This run uses the IHP SG13G2 PDK with a modified .lib file. The gates' delay, capacitance and power values were changed, so the results differ from those of the original IHP SG13G2. The other PDK files (.lef, .gds, wire RC) are unchanged.

**config.mk**
```make
export PLATFORM = ihp-sg13g2
export DESIGN_NAME = alu_share_arbiter
export DESIGN_NICKNAME = d
export VERILOG_FILES = /design/src/rtl/alu_share_arbiter_pkg.sv /design/src/rtl/alu_share_arbiter_rr_arbiter.sv /design/src/rtl/alu_share_arbiter.sv
export SDC_FILE = /design/constraint.sdc
export NUM_CORES = 1
export LEC_CHECK = 0
export BUFFER_PORTS_ARGS = -buffer_cell sg13g2_buf_2
export CAP_MARGIN = 5
export CORE_ASPECT_RATIO = 1.75
export CORE_MARGIN = 24
export CORE_UTILIZATION = 35
export CTS_CLUSTER_DIAMETER = 60
export CTS_CLUSTER_SIZE = 5
export DETAILED_ROUTE_END_ITERATION = 8
export GPL_TIMING_DRIVEN = 1
export LIB_FILES = /design/modified/sg13g2_stdcell_typ_1p20V_25C.lib
export PLACE_DENSITY = 0.83
export SKIP_LAST_GASP = 1
export SYNTH_ARGS = -nofsm -noshare
export SYNTH_HDL_FRONTEND = slang
export SYNTH_SLANG_ARGS = --single-unit
```
**constraint.sdc**
```tcl
create_clock -name clk -period 1.22 [get_ports clk]
set_input_delay 0.061 -clock clk [delete_from_list [all_inputs] [get_ports clk]]
set_output_delay 0.061 -clock clk [all_outputs]
set_load 0.01 [all_outputs]
```
**src/rtl/alu_share_arbiter_pkg.sv**
```systemverilog
// Shared types for the ALU-sharing arbiter: ALU control encodings and slot FSM states.
package alu_share_arbiter_pkg;

    localparam int unsigned AluCtrlW = 4;

    // RV32I ALUControl encodings understood by the shared ALU
    typedef enum logic [AluCtrlW-1:0] {
        AluAdd  = 4'b0000,
        AluSub  = 4'b1000,
        AluSll  = 4'b0001,
        AluSlt  = 4'b0010,
        AluSltu = 4'b0011,
        AluXor  = 4'b0100,
        AluSrl  = 4'b0101,
        AluSra  = 4'b1101,
        AluOr   = 4'b0110,
        AluAnd  = 4'b0111
    } alu_ctrl_e;

    // Single-entry response slot
    typedef enum logic [0:0] {
        StEmpty = 1'b0,
        StFull  = 1'b1
    } slot_state_e;

endpackage

```
**src/rtl/alu_share_arbiter_rr_arbiter.sv**
```systemverilog
// Combinational round-robin arbiter: search starts just after the last grant and wraps.
module alu_share_arbiter_rr_arbiter #(
    parameter int unsigned N    = 2,
    localparam int unsigned IdxW = $clog2(N)
) (
    input  logic [N-1:0]    req_i,
    input  logic [IdxW-1:0] last_i,
    output logic [N-1:0]    grant_o
);

    // Two ascending passes: indices above last_i win first, then the wrapped range
    always_comb begin
        logic found;
        grant_o = '0;
        found   = 1'b0;
        for (int j = 0; j < N; j++) begin
            if (!found && req_i[j] && (IdxW'(j) > last_i)) begin
                grant_o[j] = 1'b1;
                found      = 1'b1;
            end
        end
        for (int j = 0; j < N; j++) begin
            if (!found && req_i[j] && (IdxW'(j) <= last_i)) begin
                grant_o[j] = 1'b1;
                found      = 1'b1;
            end
        end
    end

endmodule

```
**src/rtl/alu_share_arbiter.sv**
```systemverilog
// Shares one combinational ALU between NUM_REQ requesters; round-robin grant, and the
// result is captured in a single-entry response slot with 1-cycle latency.
module alu_share_arbiter
    import alu_share_arbiter_pkg::*;
#(
    parameter int unsigned NUM_REQ = 2,
    parameter int unsigned WIDTH   = 32,
    parameter int unsigned CTRL_W  = 4
) (
    input  logic                       clk,
    input  logic                       reset,
    input  logic [NUM_REQ-1:0]         req_valid,
    output logic [NUM_REQ-1:0]         req_ready,
    input  logic [NUM_REQ*WIDTH-1:0]   req_srca,
    input  logic [NUM_REQ*WIDTH-1:0]   req_srcb,
    input  logic [NUM_REQ*CTRL_W-1:0]  req_ctrl,
    output logic [WIDTH-1:0]           alu_srca,
    output logic [WIDTH-1:0]           alu_srcb,
    output logic [CTRL_W-1:0]          alu_ctrl,
    input  logic [WIDTH-1:0]           alu_result,
    input  logic                       alu_zero,
    output logic                       rsp_valid,
    input  logic                       rsp_ready,
    output logic [WIDTH-1:0]           rsp_result,
    output logic                       rsp_zero,
    output logic [$clog2(NUM_REQ)-1:0] rsp_id
);

    localparam int unsigned IdW = $clog2(NUM_REQ);

    slot_state_e      state_q, state_d;
    logic [WIDTH-1:0] rsp_result_q, rsp_result_d;
    logic             rsp_zero_q, rsp_zero_d;
    logic [IdW-1:0]   rsp_id_q, rsp_id_d;
    logic [IdW-1:0]   last_grant_q, last_grant_d;

    logic [NUM_REQ-1:0] grant;
    logic [IdW-1:0]     grant_id;
    logic               can_issue;
    logic               accept;

    alu_share_arbiter_rr_arbiter #(
        .N (NUM_REQ)
    ) u_rr_arbiter (
        .req_i   (req_valid),
        .last_i  (last_grant_q),
        .grant_o (grant)
    );

    // Issue gating: slot frees and refills in one cycle; nothing is accepted during reset
    always_comb begin
        can_issue = (state_q == StEmpty) || rsp_ready;
        req_ready = grant & {NUM_REQ{can_issue && !reset}};
        accept    = |(req_valid & req_ready);
    end

    // Operand mux toward the ALU; idle drive is ADD of zeros
    always_comb begin
        alu_srca = '0;
        alu_srcb = '0;
        alu_ctrl = CTRL_W'(AluAdd);
        grant_id = '0;
        for (int i = 0; i < NUM_REQ; i++) begin
            if (grant[i]) begin
                alu_srca = req_srca[i*WIDTH +: WIDTH];
                alu_srcb = req_srcb[i*WIDTH +: WIDTH];
                alu_ctrl = req_ctrl[i*CTRL_W +: CTRL_W];
                grant_id = IdW'(i);
            end
        end
    end

    // Slot FSM next state and response capture
    always_comb begin
        state_d      = state_q;
        rsp_result_d = rsp_result_q;
        rsp_zero_d   = rsp_zero_q;
        rsp_id_d     = rsp_id_q;
        last_grant_d = last_grant_q;
        if (accept) begin
            rsp_result_d = alu_result;
            rsp_zero_d   = alu_zero;
            rsp_id_d     = grant_id;
            last_grant_d = grant_id;
        end
        unique case (state_q)
            StEmpty: if (accept) state_d = StFull;
            StFull:  if (rsp_ready && !accept) state_d = StEmpty;
            default: state_d = StEmpty;
        endcase
    end

    // State registers; last grant resets to the top index so requester 0 goes first
    always_ff @(posedge clk or posedge reset) begin
        if (reset) begin
            state_q      <= StEmpty;
            rsp_result_q <= '0;
            rsp_zero_q   <= 1'b0;
            rsp_id_q     <= '0;
            last_grant_q <= IdW'(NUM_REQ - 1);
        end else begin
            state_q      <= state_d;
            rsp_result_q <= rsp_result_d;
            rsp_zero_q   <= rsp_zero_d;
            rsp_id_q     <= rsp_id_d;
            last_grant_q <= last_grant_d;
        end
    end

    // Response outputs straight from the slot registers
    always_comb begin
        rsp_valid  = (state_q == StFull);
        rsp_result = rsp_result_q;
        rsp_zero   = rsp_zero_q;
        rsp_id     = rsp_id_q;
    end

endmodule
```
**ihp-sg13g2_excerpts/config.mk**
```make
# Excerpt of ihp-sg13g2/config.mk
# A value set with ?= is a default, which the design's own settings replace.
export DONT_USE_CELLS += \
sg13g2_lgcp_1 \
sg13g2_sighold \
sg13g2_slgcp_1 \
sg13g2_dfrbp_2
export MIN_ROUTING_LAYER    ?= Metal2
export MAX_ROUTING_LAYER    ?= Metal5
```
**ihp-sg13g2_excerpts/tech.lef**
```lef
# Excerpt of ihp-sg13g2/lef/sg13g2_tech.lef
LAYER Metal1
  TYPE ROUTING ;
  DIRECTION HORIZONTAL ;
  PITCH 0.42 ;
  WIDTH 0.16 ;
END Metal1
LAYER Metal2
  TYPE ROUTING ;
  DIRECTION VERTICAL ;
  PITCH 0.48 ;
  WIDTH 0.20 ;
END Metal2
LAYER Metal3
  TYPE ROUTING ;
  DIRECTION HORIZONTAL ;
  PITCH 0.42 ;
  WIDTH 0.20 ;
END Metal3
LAYER Metal4
  TYPE ROUTING ;
  DIRECTION VERTICAL ;
  PITCH 0.48 ;
  WIDTH 0.20 ;
END Metal4
LAYER Metal5
  TYPE ROUTING ;
  DIRECTION HORIZONTAL ;
  PITCH 0.42 ;
  WIDTH 0.20 ;
END Metal5
# Excerpt of ihp-sg13g2/lef/sg13g2_stdcell.lef
SITE CoreSite
  CLASS CORE ;
  SIZE 0.48 BY 3.78 ;
END CoreSite
```
**ihp-sg13g2_excerpts/setRC.tcl**
```tcl
# Excerpt of ihp-sg13g2/setRC.tcl
# Resistance in kohm and capacitance in pF, per um of wire. Final timing uses extracted values instead.
set_layer_rc -layer Metal2 -resistance 2.53519E-03 -capacitance 1.69121E-04
set_layer_rc -layer Metal3 -resistance 1.54329E-03 -capacitance 1.82832E-04
set_layer_rc -layer Metal4 -resistance 6.31424E-04 -capacitance 1.66454E-04
set_layer_rc -layer Metal5 -resistance 6.84051E-04 -capacitance 8.57431E-05
set_wire_rc -signal -resistance 2.07259E-03 -capacitance 1.73072E-04
set_wire_rc -clock -resistance 2.48603E-03 -capacitance 1.44812E-04
```
**ihp-sg13g2_excerpts/modified/cells.lib**
```liberty
/* Modified .lib (not the original IHP SG13G2 values) */
/* Excerpt of the modified library that the flow read. Cells: for some kinds of gate, the type with
   the most instances after synthesis of the first run. Some cells of the worst setup path after
   layout of the first run are included. Some of that path's arcs have their delay table, with only
   the index points near the path's slews and loads. Further tables are examples, with their first
   few index points only. Everything else is left out. */
/* /design/modified/sg13g2_stdcell_typ_1p20V_25C.lib (modified) */
library (sg13g2_stdcell_typ_1p20V_25C) {
  delay_model : table_lookup;
  capacitive_load_unit (1,pf);
  leakage_power_unit : "1pW";
  time_unit : "1ns";
  voltage_unit : "1V";
  input_threshold_pct_fall : 50;
  input_threshold_pct_rise : 50;
  nom_voltage : 1.2;
  output_threshold_pct_fall : 50;
  output_threshold_pct_rise : 50;
  slew_lower_threshold_pct_fall : 20;
  slew_lower_threshold_pct_rise : 20;
  slew_upper_threshold_pct_fall : 80;
  slew_upper_threshold_pct_rise : 80;
  power_lut_template (POWER_7x7ds1) {
    variable_1 : input_transition_time;
    variable_2 : total_output_net_capacitance;
  }
  lu_table_template (TIMING_DELAY_7x7ds1) {
    variable_1 : input_net_transition;
    variable_2 : total_output_net_capacitance;
  }
  power_lut_template (passive_POWER_7x1ds1) {
    variable_1 : input_transition_time;
  }
  cell (sg13g2_a21o_1) {
    area : 12.7008;
    cell_leakage_power : 186.789;
    pin (X) {
      direction : "output";
      function : "((A1*A2)+B1)";
      timing () {
        related_pin : "A1";
        timing_sense : positive_unate;
        timing_type : combinational;
        cell_rise (TIMING_DELAY_7x7ds1) {
          index_1 ("0.0186, 0.0966, 0.174");
          index_2 ("0.001, 0.0234");
          values ( \
            "0.0791533, 0.148431", \
            "0.11431, 0.18371", \
            "0.139226, 0.209726" \
          );
        }
      }
    }
    pin (A1) {
      direction : "input";
      capacitance : 0.00309804;
    }
    pin (A2) {
      direction : "input";
      capacitance : 0.00320037;
    }
    pin (B1) {
      direction : "input";
      capacitance : 0.00300006;
    }
  }
  cell (sg13g2_and4_1) {
    area : 14.5152;
    cell_leakage_power : 183.81;
    pin (X) {
      direction : "output";
      function : "(A*B*C*D)";
      timing () {
        related_pin : "A";
        timing_sense : positive_unate;
        timing_type : combinational;
        cell_rise (TIMING_DELAY_7x7ds1) {
          index_1 ("0.0186, 0.0966");
          index_2 ("0.001, 0.0234, 0.039");
          values ( \
            "0.100129, 0.173052, 0.213152", \
            "0.126597, 0.200123, 0.240152" \
          );
        }
      }
    }
    pin (A) {
      direction : "input";
      capacitance : 0.00331768;
    }
    pin (B) {
      direction : "input";
      capacitance : 0.00349411;
    }
    pin (C) {
      direction : "input";
      capacitance : 0.00348767;
    }
    pin (D) {
      direction : "input";
      capacitance : 0.00349881;
    }
  }
  cell (sg13g2_buf_1) {
    area : 7.2576;
    cell_leakage_power : 184.229;
    pin (X) {
      direction : "output";
      function : "A";
      timing () {
        related_pin : "A";
        timing_sense : positive_unate;
        timing_type : combinational;
        cell_fall (TIMING_DELAY_7x7ds1) {
          index_1 ("0.0186, 0.0966, 0.174, 0.3294");
          index_2 ("0.0234, 0.039, 0.0648");
          values ( \
            "0.0679713, 0.0899476, 0.126106", \
            "0.0895457, 0.111564, 0.147751", \
            "0.102982, 0.125069, 0.161352", \
            "0.122591, 0.144618, 0.180942" \
          );
        }
      }
    }
    pin (A) {
      direction : "input";
      capacitance : 0.00248973;
    }
  }
  cell (sg13g2_dfrbpq_1) {
    area : 48.9888;
    cell_leakage_power : 556.462;
    pin (Q) {
      direction : "output";
      function : "IQ";
      timing () {
        related_pin : "CLK";
        timing_sense : non_unate;
        timing_type : rising_edge;
        cell_rise (TIMING_DELAY_7x7ds1) {
          index_1 ("0.0186, 0.0966");
          index_2 ("0.001, 0.0234");
          values ( \
            "0.142244, 0.201616", \
            "0.176434, 0.236329" \
          );
        }
      }
    }
    pin (CLK) {
      direction : "input";
      capacitance : 0.00398834;
      internal_power () {
        rise_power (passive_POWER_7x1ds1) {
          index_1 ("0.0186, 0.0966");
          values ( \
            "0.0117096, 0.0113001" \
          );
        }
      }
    }
    pin (D) {
      direction : "input";
      capacitance : 0.00204425;
    }
    pin (RESET_B) {
      direction : "input";
      capacitance : 0.00732479;
    }
    ff (IQ,IQN) {
      clear : "RESET_B'";
      clocked_on : "CLK";
      next_state : "D";
    }
  }
  cell (sg13g2_inv_1) {
    area : 5.4432;
    cell_leakage_power : 78.124;
    pin (Y) {
      direction : "output";
      function : "!(A)";
      timing () {
        related_pin : "A";
        timing_sense : negative_unate;
        timing_type : combinational;
        cell_rise (TIMING_DELAY_7x7ds1) {
          index_1 ("0.0186, 0.0966");
          index_2 ("0.001, 0.0234");
          values ( \
            "0.0170687, 0.0704644", \
            "0.0330617, 0.105725" \
          );
        }
      }
    }
    pin (A) {
      direction : "input";
      capacitance : 0.00341227;
    }
  }
  cell (sg13g2_mux2_1) {
    area : 18.144;
    cell_leakage_power : 591.214;
    pin (X) {
      direction : "output";
      function : "(!S*A0)+(S*A1)";
      timing () {
        related_pin : "A0";
        timing_sense : positive_unate;
        timing_type : combinational;
        cell_rise (TIMING_DELAY_7x7ds1) {
          index_1 ("0.0186, 0.0966, 0.174");
          index_2 ("0.001, 0.0234");
          values ( \
            "0.0777625, 0.147273", \
            "0.112718, 0.182556", \
            "0.136505, 0.207222" \
          );
        }
      }
    }
    pin (A0) {
      direction : "input";
      capacitance : 0.00283616;
    }
    pin (A1) {
      direction : "input";
      capacitance : 0.0029423;
    }
    pin (S) {
      direction : "input";
      capacitance : 0.00515132;
    }
  }
  cell (sg13g2_nand2_1) {
    area : 7.2576;
    pin (Y) {
      direction : "output";
      function : "!(A*B)";
      timing () {
        related_pin : "B";
        timing_sense : negative_unate;
        timing_type : combinational;
        cell_fall (TIMING_DELAY_7x7ds1) {
          index_1 ("0.0186, 0.0966, 0.174");
          index_2 ("0.0234, 0.039");
          values ( \
            "0.130739, 0.195696", \
            "0.168361, 0.234119", \
            "0.200286, 0.269282" \
          );
        }
      }
    }
    pin (A) {
      direction : "input";
      capacitance : 0.00291479;
    }
    pin (B) {
      direction : "input";
      capacitance : 0.0030079;
    }
  }
  cell (sg13g2_nand2b_1) {
    area : 9.072;
    pin (Y) {
      direction : "output";
      function : "!(!A_N*B)";
      timing () {
        related_pin : "A_N";
        timing_sense : positive_unate;
        timing_type : combinational;
        cell_rise (TIMING_DELAY_7x7ds1) {
          index_1 ("0.0186, 0.0966, 0.174");
          index_2 ("0.001, 0.0234");
          values ( \
            "0.0531317, 0.119914", \
            "0.0871499, 0.154515", \
            "0.108605, 0.176585" \
          );
        }
      }
    }
    pin (A_N) {
      direction : "input";
      capacitance : 0.0022646;
    }
    pin (B) {
      direction : "input";
      capacitance : 0.00305562;
    }
  }
  cell (sg13g2_nand3_1) {
    area : 9.072;
    cell_leakage_power : 159.548;
    pin (Y) {
      direction : "output";
      function : "!(A*B*C)";
      internal_power () {
        related_pin : "C";
        rise_power (POWER_7x7ds1) {
          index_1 ("0.0186, 0.0966, 0.174");
          index_2 ("0.001, 0.0234");
          values ( \
            "0.00277076, 0.0027848", \
            "0.00252063, 0.0026591", \
            "0.00259119, 0.00259265" \
          );
        }
      }
    }
    pin (A) {
      direction : "input";
      capacitance : 0.00290857;
    }
    pin (B) {
      direction : "input";
      capacitance : 0.00303958;
    }
    pin (C) {
      direction : "input";
      capacitance : 0.00300896;
    }
  }
  cell (sg13g2_nor3_2) {
    area : 16.3296;
    cell_leakage_power : 362.135;
    pin (Y) {
      direction : "output";
      function : "!(A+B+C)";
      timing () {
        related_pin : "A";
        timing_sense : negative_unate;
        timing_type : combinational;
        cell_rise (TIMING_DELAY_7x7ds1) {
          index_1 ("0.0186, 0.0966");
          index_2 ("0.001, 0.0468, 0.078");
          values ( \
            "0.0488743, 0.192159, 0.28828", \
            "0.0664233, 0.21131, 0.307779" \
          );
        }
      }
    }
    pin (A) {
      direction : "input";
      capacitance : 0.00616287;
    }
    pin (B) {
      direction : "input";
      capacitance : 0.00615443;
    }
    pin (C) {
      direction : "input";
      capacitance : 0.00596188;
    }
  }
  cell (sg13g2_o21ai_1) {
    area : 9.072;
    cell_leakage_power : 248.214;
    pin (Y) {
      direction : "output";
      function : "!((A1+A2)*B1)";
      timing () {
        related_pin : "A2";
        timing_sense : negative_unate;
        timing_type : combinational;
        cell_rise (TIMING_DELAY_7x7ds1) {
          index_1 ("0.0186, 0.0966, 0.174");
          index_2 ("0.001, 0.0234, 0.039");
          values ( \
            "0.0409387, 0.151455, 0.226615", \
            "0.0615282, 0.176394, 0.251801", \
            "0.0759794, 0.200757, 0.27647" \
          );
        }
      }
      internal_power () {
        related_pin : "B1";
        rise_power (POWER_7x7ds1) {
          index_1 ("0.0186, 0.0966, 0.174");
          index_2 ("0.001, 0.0234, 0.039");
          values ( \
            "0.00207137, 0.00269951, 0.00269018", \
            "0.00188378, 0.00241082, 0.00245849", \
            "0.00206514, 0.0022339, 0.00240067" \
          );
        }
      }
    }
    pin (A1) {
      direction : "input";
      capacitance : 0.00340527;
    }
    pin (A2) {
      direction : "input";
      capacitance : 0.00337401;
    }
    pin (B1) {
      direction : "input";
      capacitance : 0.00324173;
    }
  }
}
```
(results with the modified .lib)
### Use of the excerpt's cells after synthesis of the first run

Cells by type
* inv_1: number 71, total area 386.5 um^2
* o21ai_1: number 70, total area 635.0 um^2
* nand3_1: number 69, total area 626.0 um^2
* dfrbpq_1: number 36, total area 1763.6 um^2
* mux2_1: number 33, total area 598.8 um^2
* buf_1: number 19, total area 137.9 um^2
* nand2b_1: number 2, total area 18.1 um^2
* nand2_1: number 2, total area 14.5 um^2
* nor3_2: number 1, total area 16.3 um^2
* and4_1: number 1, total area 14.5 um^2
* a21o_1: number 1, total area 12.7 um^2
* other types (7): number 12, total area 179.6 um^2
* total: number 317, total area 4403.5 um^2

### Cell delays on the worst setup path of the routed design of the first run

With extracted wires. A load is pins plus wire; the timer also models wire resistance, so a delay can differ from the table's value at that load.

* path kind: register to output
* clock arrival at the launching flip-flop: 0.1036 ns

Arc by arc
* dfrbpq_1: arc CLK->Q, edges rise->rise, input wire delay 0.0000 ns, input slew 0.0175 ns, output load 0.0103 pF, cell delay 0.1664 ns
* nand2b_1: arc A_N->Y, edges rise->rise, input wire delay 0.0001 ns, input slew 0.0466 ns, output load 0.0152 pF, cell delay 0.1077 ns
* nand2_1: arc B->Y, edges rise->fall, input wire delay 0.0001 ns, input slew 0.0814 ns, output load 0.0354 pF, cell delay 0.2113 ns
* buf_1: arc A->X, edges fall->fall, input wire delay 0.0008 ns, input slew 0.2112 ns, output load 0.0366 pF, cell delay 0.1259 ns
* buf_1: arc A->X, edges fall->fall, input wire delay 0.0007 ns, input slew 0.0756 ns, output load 0.0356 pF, cell delay 0.1007 ns
* o21ai_1: arc A2->Y, edges fall->rise, input wire delay 0.0006 ns, input slew 0.0731 ns, output load 0.0061 pF, cell delay 0.0810 ns
* buf_2: arc A->X, edges rise->rise, input wire delay 0.0001 ns, input slew 0.0695 ns, output load 0.0162 pF, cell delay 0.0654 ns

* arrival: 0.9646 ns
* required time: 1.1590 ns
* setup slack: 0.1944 ns

(results with the modified .lib)
==> results.cfg, run 1 <==
[setup_path]
worst_ep_arrival_time_ns = 0.96
critPathTopFamily = simple AND/OR/NAND/NOR gates
critPathLaunchType = flop
worstPathRequired_ns = 1.16
rr_endpoint = rsp_result[25]$_DFFE_PP0P_
endpoint_kind = output port
cpPeakStageDelay_ns = 0.21
crit_type = flop to output port
path_cells = nand2b_1 > nand2_1 > buf_1 > buf_1 > o21ai_1 > buf_2
reg2regPathDepth = 4
cp_max_fo = 8
slowest_stage = nand2_1
crit_top_cell = buf_1
worstReg2RegStart = rsp_valid$_DFF_PP0_
r2r_slack_ns = 0.28
cp_num_buf_inv = 3

[timing]
fin_crit_sh_pct = 84.1
worst_slew_pin_slew_ns = 0.247
rsz0062_at_grt = no
fmax_mhz = 975
skew_ns = 0.00146
fanout_violations = 0
setup_viol = 0
slew_headroom_pct = 90.2
period_minus_slack_ns = 1.03
setup_tns_ns = 0
finalHoldViolations = 0
drv_slew = 0
holdWs_ns = 0.0842

[power_and_ir_drop]
leakagePower_uw = 0.530
fin_total_pwr_uw = 4160
switching_share_pct = 27.0
peakVddDrop_uv = 4340
switchingPower_uw = 1120
power_density_nw_per_um2 = 570
pwr-share-clk_pct = 22.6
pwr-share-seq_pct = 48.8
p_int_uw = 3040
combinationalPowerShare_pct = 28.6

[floorplanning]
die_area_sq_um = 26100
start_util_pct = 36.3
num_tap_cells = 0
fp.dieW_um = 133
design.core.area_sq_um = 12100
die_h_um = 196
io_pins = 279
row_count = 38

[cells_and_area]
fin_util_pct = 60.1
diodes = 0
final_cell_mix = 282 x buf_2, 71 x inv_1, 70 x o21ai_1, 69 x nand3_1, 43 x buf_1
finalNetCount = 801
instances_no_fill = 629
layout-drive-gt1-share_pct = 47.5
final_common_cell = buf_2
fill_cells = 639
area_delta_synth_final_pct = 65.6

[place]
dp.cells = 616
dp_hpwl_um = 16900
place.gp.congestion = 0.652
io_buffers = 278

[clocking]
cts_root_buffer = buf_8
post-cts-setup-buffers = 0
cts_buffer_depth = 2
insertion_delay_ns = 0.10
cts_resized = 0
cts_tree = built
clk_pin_slew_worst_paths_ns = 0.02
cts.sinks = 36
cts_buffers = 9
cts_max_level = 3
cts_hold_buf = 0

[detailed_routing]
postRouteWirelength_um = 19500
top_layer_used = Metal5
drc = 0
drtPass1Iterations = 4
route.metal3.wl_um = 9680
dr_total_vias = 3363
wl_metal4_um = 577
avgRoutedWirePerCell_um = 31.0
vias_per_cell = 5.35
drtIter0Drc = 196
antenna_left = 0
wl_metal2_um = 9210

[logic_synthesis]
seq_area_frac_synth_pct = 40.0
synth_nets = 491
synth_top_cell_area_share_pct = 40.0
synth.top_cells.by_area = dfrbpq_1 40%, o21ai_1 14%, nand3_1 14%
ys.warnings.count = 1
netlist_area_sq_um = 4400
yosysUniqueCellTypes = 18
yosysTopAreaCell = dfrbpq_1
synth.avg_cell_area_sq_um = 13.9
syn_inst = 317
ys_seq_elements = 36

[worst_hold_path]
hold_end = rsp_valid$_DFF_PP0_
hold_depth = 2
hold_path.class = input pin to flop
hold_path.startpoint = reset

[global_routing]
grt_pass1_vias = 3289
gr-usage-all-layers_pct = 9.85
grt-ovfl-total = 0
antenna_found_initial = 0
grt_max_degree = 9
grt_first_pass_wirelength_um = 27300

[run]
drv_cap = 0

[status]
status = finished, final reports clean
## layer usage
| metal | vias up | global-route usage, % |
|---|---|---|
| Metal2 | 1542 | 23.3 |
| Metal4 | 2 | 0.175 |
| Metal1 | 1700 | - |
| Metal5 | - | 0.0692 |
| Metal3 | 119 | 16.6 |
## worst max path at each step
stage                                endpoint  cells after the start  slack (ns)                startpoint
floorplan                  rsp_id$_DFFE_PP0P_                      3        0.05                     reset
global route                     alu_srcb[17]                      6        0.12  last_grant_q$_DFFE_PP1P_
finish                           alu_srcb[17]                      6        0.19  last_grant_q$_DFFE_PP1P_
global placement                 alu_srcb[12]                      8        0.34              req_valid[0]
detailed placement  rsp_result[5]$_DFFE_PP0P_                      4        0.28       rsp_valid$_DFF_PP0_
CTS                              alu_srcb[17]                      6        0.18  last_grant_q$_DFFE_PP1P_
## synth_stat cells, drive strengths merged
cell / n
inv: 71
o21ai: 70
nand3: 69
dfrbpq: 36
mux2: 33
buf: 27
nand2: 2
nand2b: 2
nor3: 2
a21o: 1
and4: 1
nand4: 1
nor2: 1
nor2b: 1
## metrics by stage
stage                     worst slack [ns]  instance area, sq um
final                                0.194                  7290
after global routing                 0.123                  7290
after CTS                            0.181                  7290
after detailed placement             0.278                  7020
after global placement               0.341                  7020
after floorplan                     0.0482                  4400
## cell type report
class	instances	area, sq um	share of cell area (%)
Sequential cell	36	1760	24.2
Timing Repair Buffer	326	2890	39.7
Inverter	71	386	5.30
Multi-Input combinational cell	183	1980	27.1
Clock buffer	13	270	3.71
## power by group through the flow
| stage | clock (uW) | combinational, uW | sequential, uW |
|---|---|---|---|
| 2_1_floorplan | 0 | 512 | 2060 |
| 5_1_grt | 1000 | 1290 | 2040 |
| 4_1_cts | 947 | 1190 | 2030 |
| 3_5_place_dp | 0 | 1170 | 2030 |
| 3_3_place_gp | 0 | 1150 | 2030 |
| 6_report | 942 | 1190 | 2030 |
## worst register-to-register path, stage delays in order, from the launching register on
cell and delay [ns]:
dfrbpq_1 0.17, nor2b_2 0.07, nor3_2 0.21, buf_1 0.17
mux2_1 0.21
## flip-flops by register name, indices dropped and copies added, names as in the netlist
register,count
last_grant_q,1
rsp_id,1
rsp_result,32
rsp_valid,1
rsp_zero,1
## logic make-up after synthesis
group | count (synthesis) | synth area share, %
muxes | 33 | 13.6
and+or+nand+nor | 79 | 16.6
buffers and inverters | 98 | 15.0
DFF | 36 | 40.0
AOI/OAI and AO/OA | 71 | 14.7
Note: power is estimated with default switching activity, not from simulation.
==> run 2, diff against run 1 <==
clock period = 0.9 ns   (was 1.22 ns; I/O delays follow)
(results with the modified .lib)
==> run 2 against run 1 <==
  * Flip-flop and latch count did not move
  * Global-route usage barely moved
  * Die area did not move
  * Register-to-register slack got worse by 0.19 ns
  * Largest power group unchanged
  * Largest cell class unchanged
==> results.cfg, run 2 (synthesis results as in run 1) <==
[timing]
period_minus_slack_ns = 0.851
drv_slew = 0
slew_headroom_pct = 92.4
holdWs_ns = 0.0818
fin_crit_sh_pct = 94.6
setup_tns_ns = 0
skew_ns = 0.00413
setup_viol = 0
fanout_violations = 0
fmax_mhz = 1170
rsz0062_at_grt = yes
worst_slack_ns = 0.0488
worst_slew_pin_slew_ns = 0.190
finalHoldViolations = 0

[global_routing]
gr-usage-metal4_pct = 0
grt_max_degree = 9
grt_first_pass_wirelength_um = 27400
gr-usage-metal2_pct = 23.4
gr-usage-all-layers_pct = 9.89
use_metal3_pct = 16.8
grt_pass1_vias = 3319
grt-ovfl-total = 0
grt_busiest_layer = Metal2
antenna_found_initial = 0

[place]
place.gp.congestion = 0.640
dp_hpwl_um = 16800
dp_slack_ns = 0.106
io_buffers = 278

[floorplanning]
die_area_sq_um = 26100
row_count = 38
start_util_pct = 36.3
io_pins = 279
design.core.area_sq_um = 12100
num_tap_cells = 0
fp.dieW_um = 133
die_h_um = 196

[clocking]
cts_buffers = 9
cts.sinks = 36
post-cts-setup-buffers = 0
cts_resized = 0
cts_hold_buf = 0
cts_root_buffer = buf_8
cts_max_level = 3
cts_buffer_depth = 2
clk_pin_slew_worst_paths_ns = 0.02
insertion_delay_ns = 0.11
cts_tree = built

[setup_path]
worst_ep_arrival_time_ns = 0.81
critPathLaunchType = flop
r2r_slack_ns = 0.09
crit_type = flop to output port
cp_max_fo = 8
worstPathRequired_ns = 0.85
endpoint_kind = output port

[cells_and_area]
fin_util_pct = 60.7
final_cell_mix = 294 x buf_2, 70 x inv_1, 70 x o21ai_1, 69 x nand3_1, 36 x dfrbpq_1
final_common_cell = buf_2
largest_reg_flops = 32
area_delta_synth_final_pct = 67.2
diodes = 0
fill_cells = 608
finalNetCount = 799
layout-drive-gt1-share_pct = 51.0

[detailed_routing]
drtIter0Drc = 204
antenna_left = 0
drtPass1Iterations = 4
dr_total_vias = 3332
postRouteWirelength_um = 19800
avgRoutedWirePerCell_um = 31.7
drc = 0
vias_per_cell = 5.31

[power_and_ir_drop]
fin_total_pwr_uw = 5710
power_density_nw_per_um2 = 775
leakagePower_uw = 0.536
switching_share_pct = 27.2
p_int_uw = 4150
pwr-share-clk_pct = 22.8
combinationalPowerShare_pct = 28.9
pwr-share-seq_pct = 48.3
peakVddDrop_uv = 5100
switchingPower_uw = 1560

[status]
status = finished, final reports clean

[worst_hold_path]
hold_path.class = input pin to flop

[run]
drv_cap = 0
[run 2: cell types whose count changed in the layout (fill, tap and decap cells not counted), sizes merged]
cell,previous run,this run
buf,339,337
[run 2: per-layer routing]
metal | wire length, um | vias up
Metal3 | 9630 | 99
Metal1 | - | 1691
Metal2 | 9750 | 1540
Metal4 | 429 | 2
Metal5 | 37 | -
[run 2: power by group through the flow]
| stage | Combinational [uW] | Sequential (uW) | Clock [uW] |
|---|---|---|---|
| after floorplan | 694 | 2790 | 0 |
| after global placement | 1560 | 2750 | 0 |
| after detailed placement | 1610 | 2760 | 0 |
| after CTS | 1630 | 2760 | 1310 |
| after global routing | 1790 | 2780 | 1380 |
| final | 1650 | 2760 | 1300 |
[run 2: area by class of cell]
class,instances,area [sq um],area share [%]
Inverter,71,388,5.27
Multi-Input combinational cell,183,1990,27.1
Clock buffer,13,270,3.67
Sequential cell,36,1760,24.0
Timing Repair Buffer,324,2950,40.0
[run 2: worst paths after layout]
path | start | endpoint | cells after the start
worst max-delay path | last_grant_q$_DFFE_PP1P_ | alu_srcb[19] | 7
worst min-delay path | reset | rsp_valid$_DFF_PP0_ | 2
worst max register to register | rsp_valid$_DFF_PP0_ | rsp_result[10]$_DFFE_PP0P_ | 5
worst min register to register | rsp_id$_DFFE_PP0P_ | rsp_id$_DFFE_PP0P_ | 2
max in group asynchronous | reset | rsp_result[14]$_DFFE_PP0P_ | 4
min in group asynchronous | reset | last_grant_q$_DFFE_PP1P_ | 3
[run 2: per-stage QoR]
stage          cell area, sq um  instances
3_3_place_gp               7060        614
6_report                   7360        627
3_5_place_dp               7060        614
2_1_floorplan              4410        317
4_1_cts                    7330        627
5_1_grt                    7360        627
[run 2: worst max-delay path, stage by stage (launching register included)]
cell and delay, ns:
dfrbpq_1 0.18, nand2b_2 0.12, nand2_2 0.07, buf_2 0.08, buf_4 0.06, buf_2 0.07, o21ai_1 0.07, buf_2 0.06
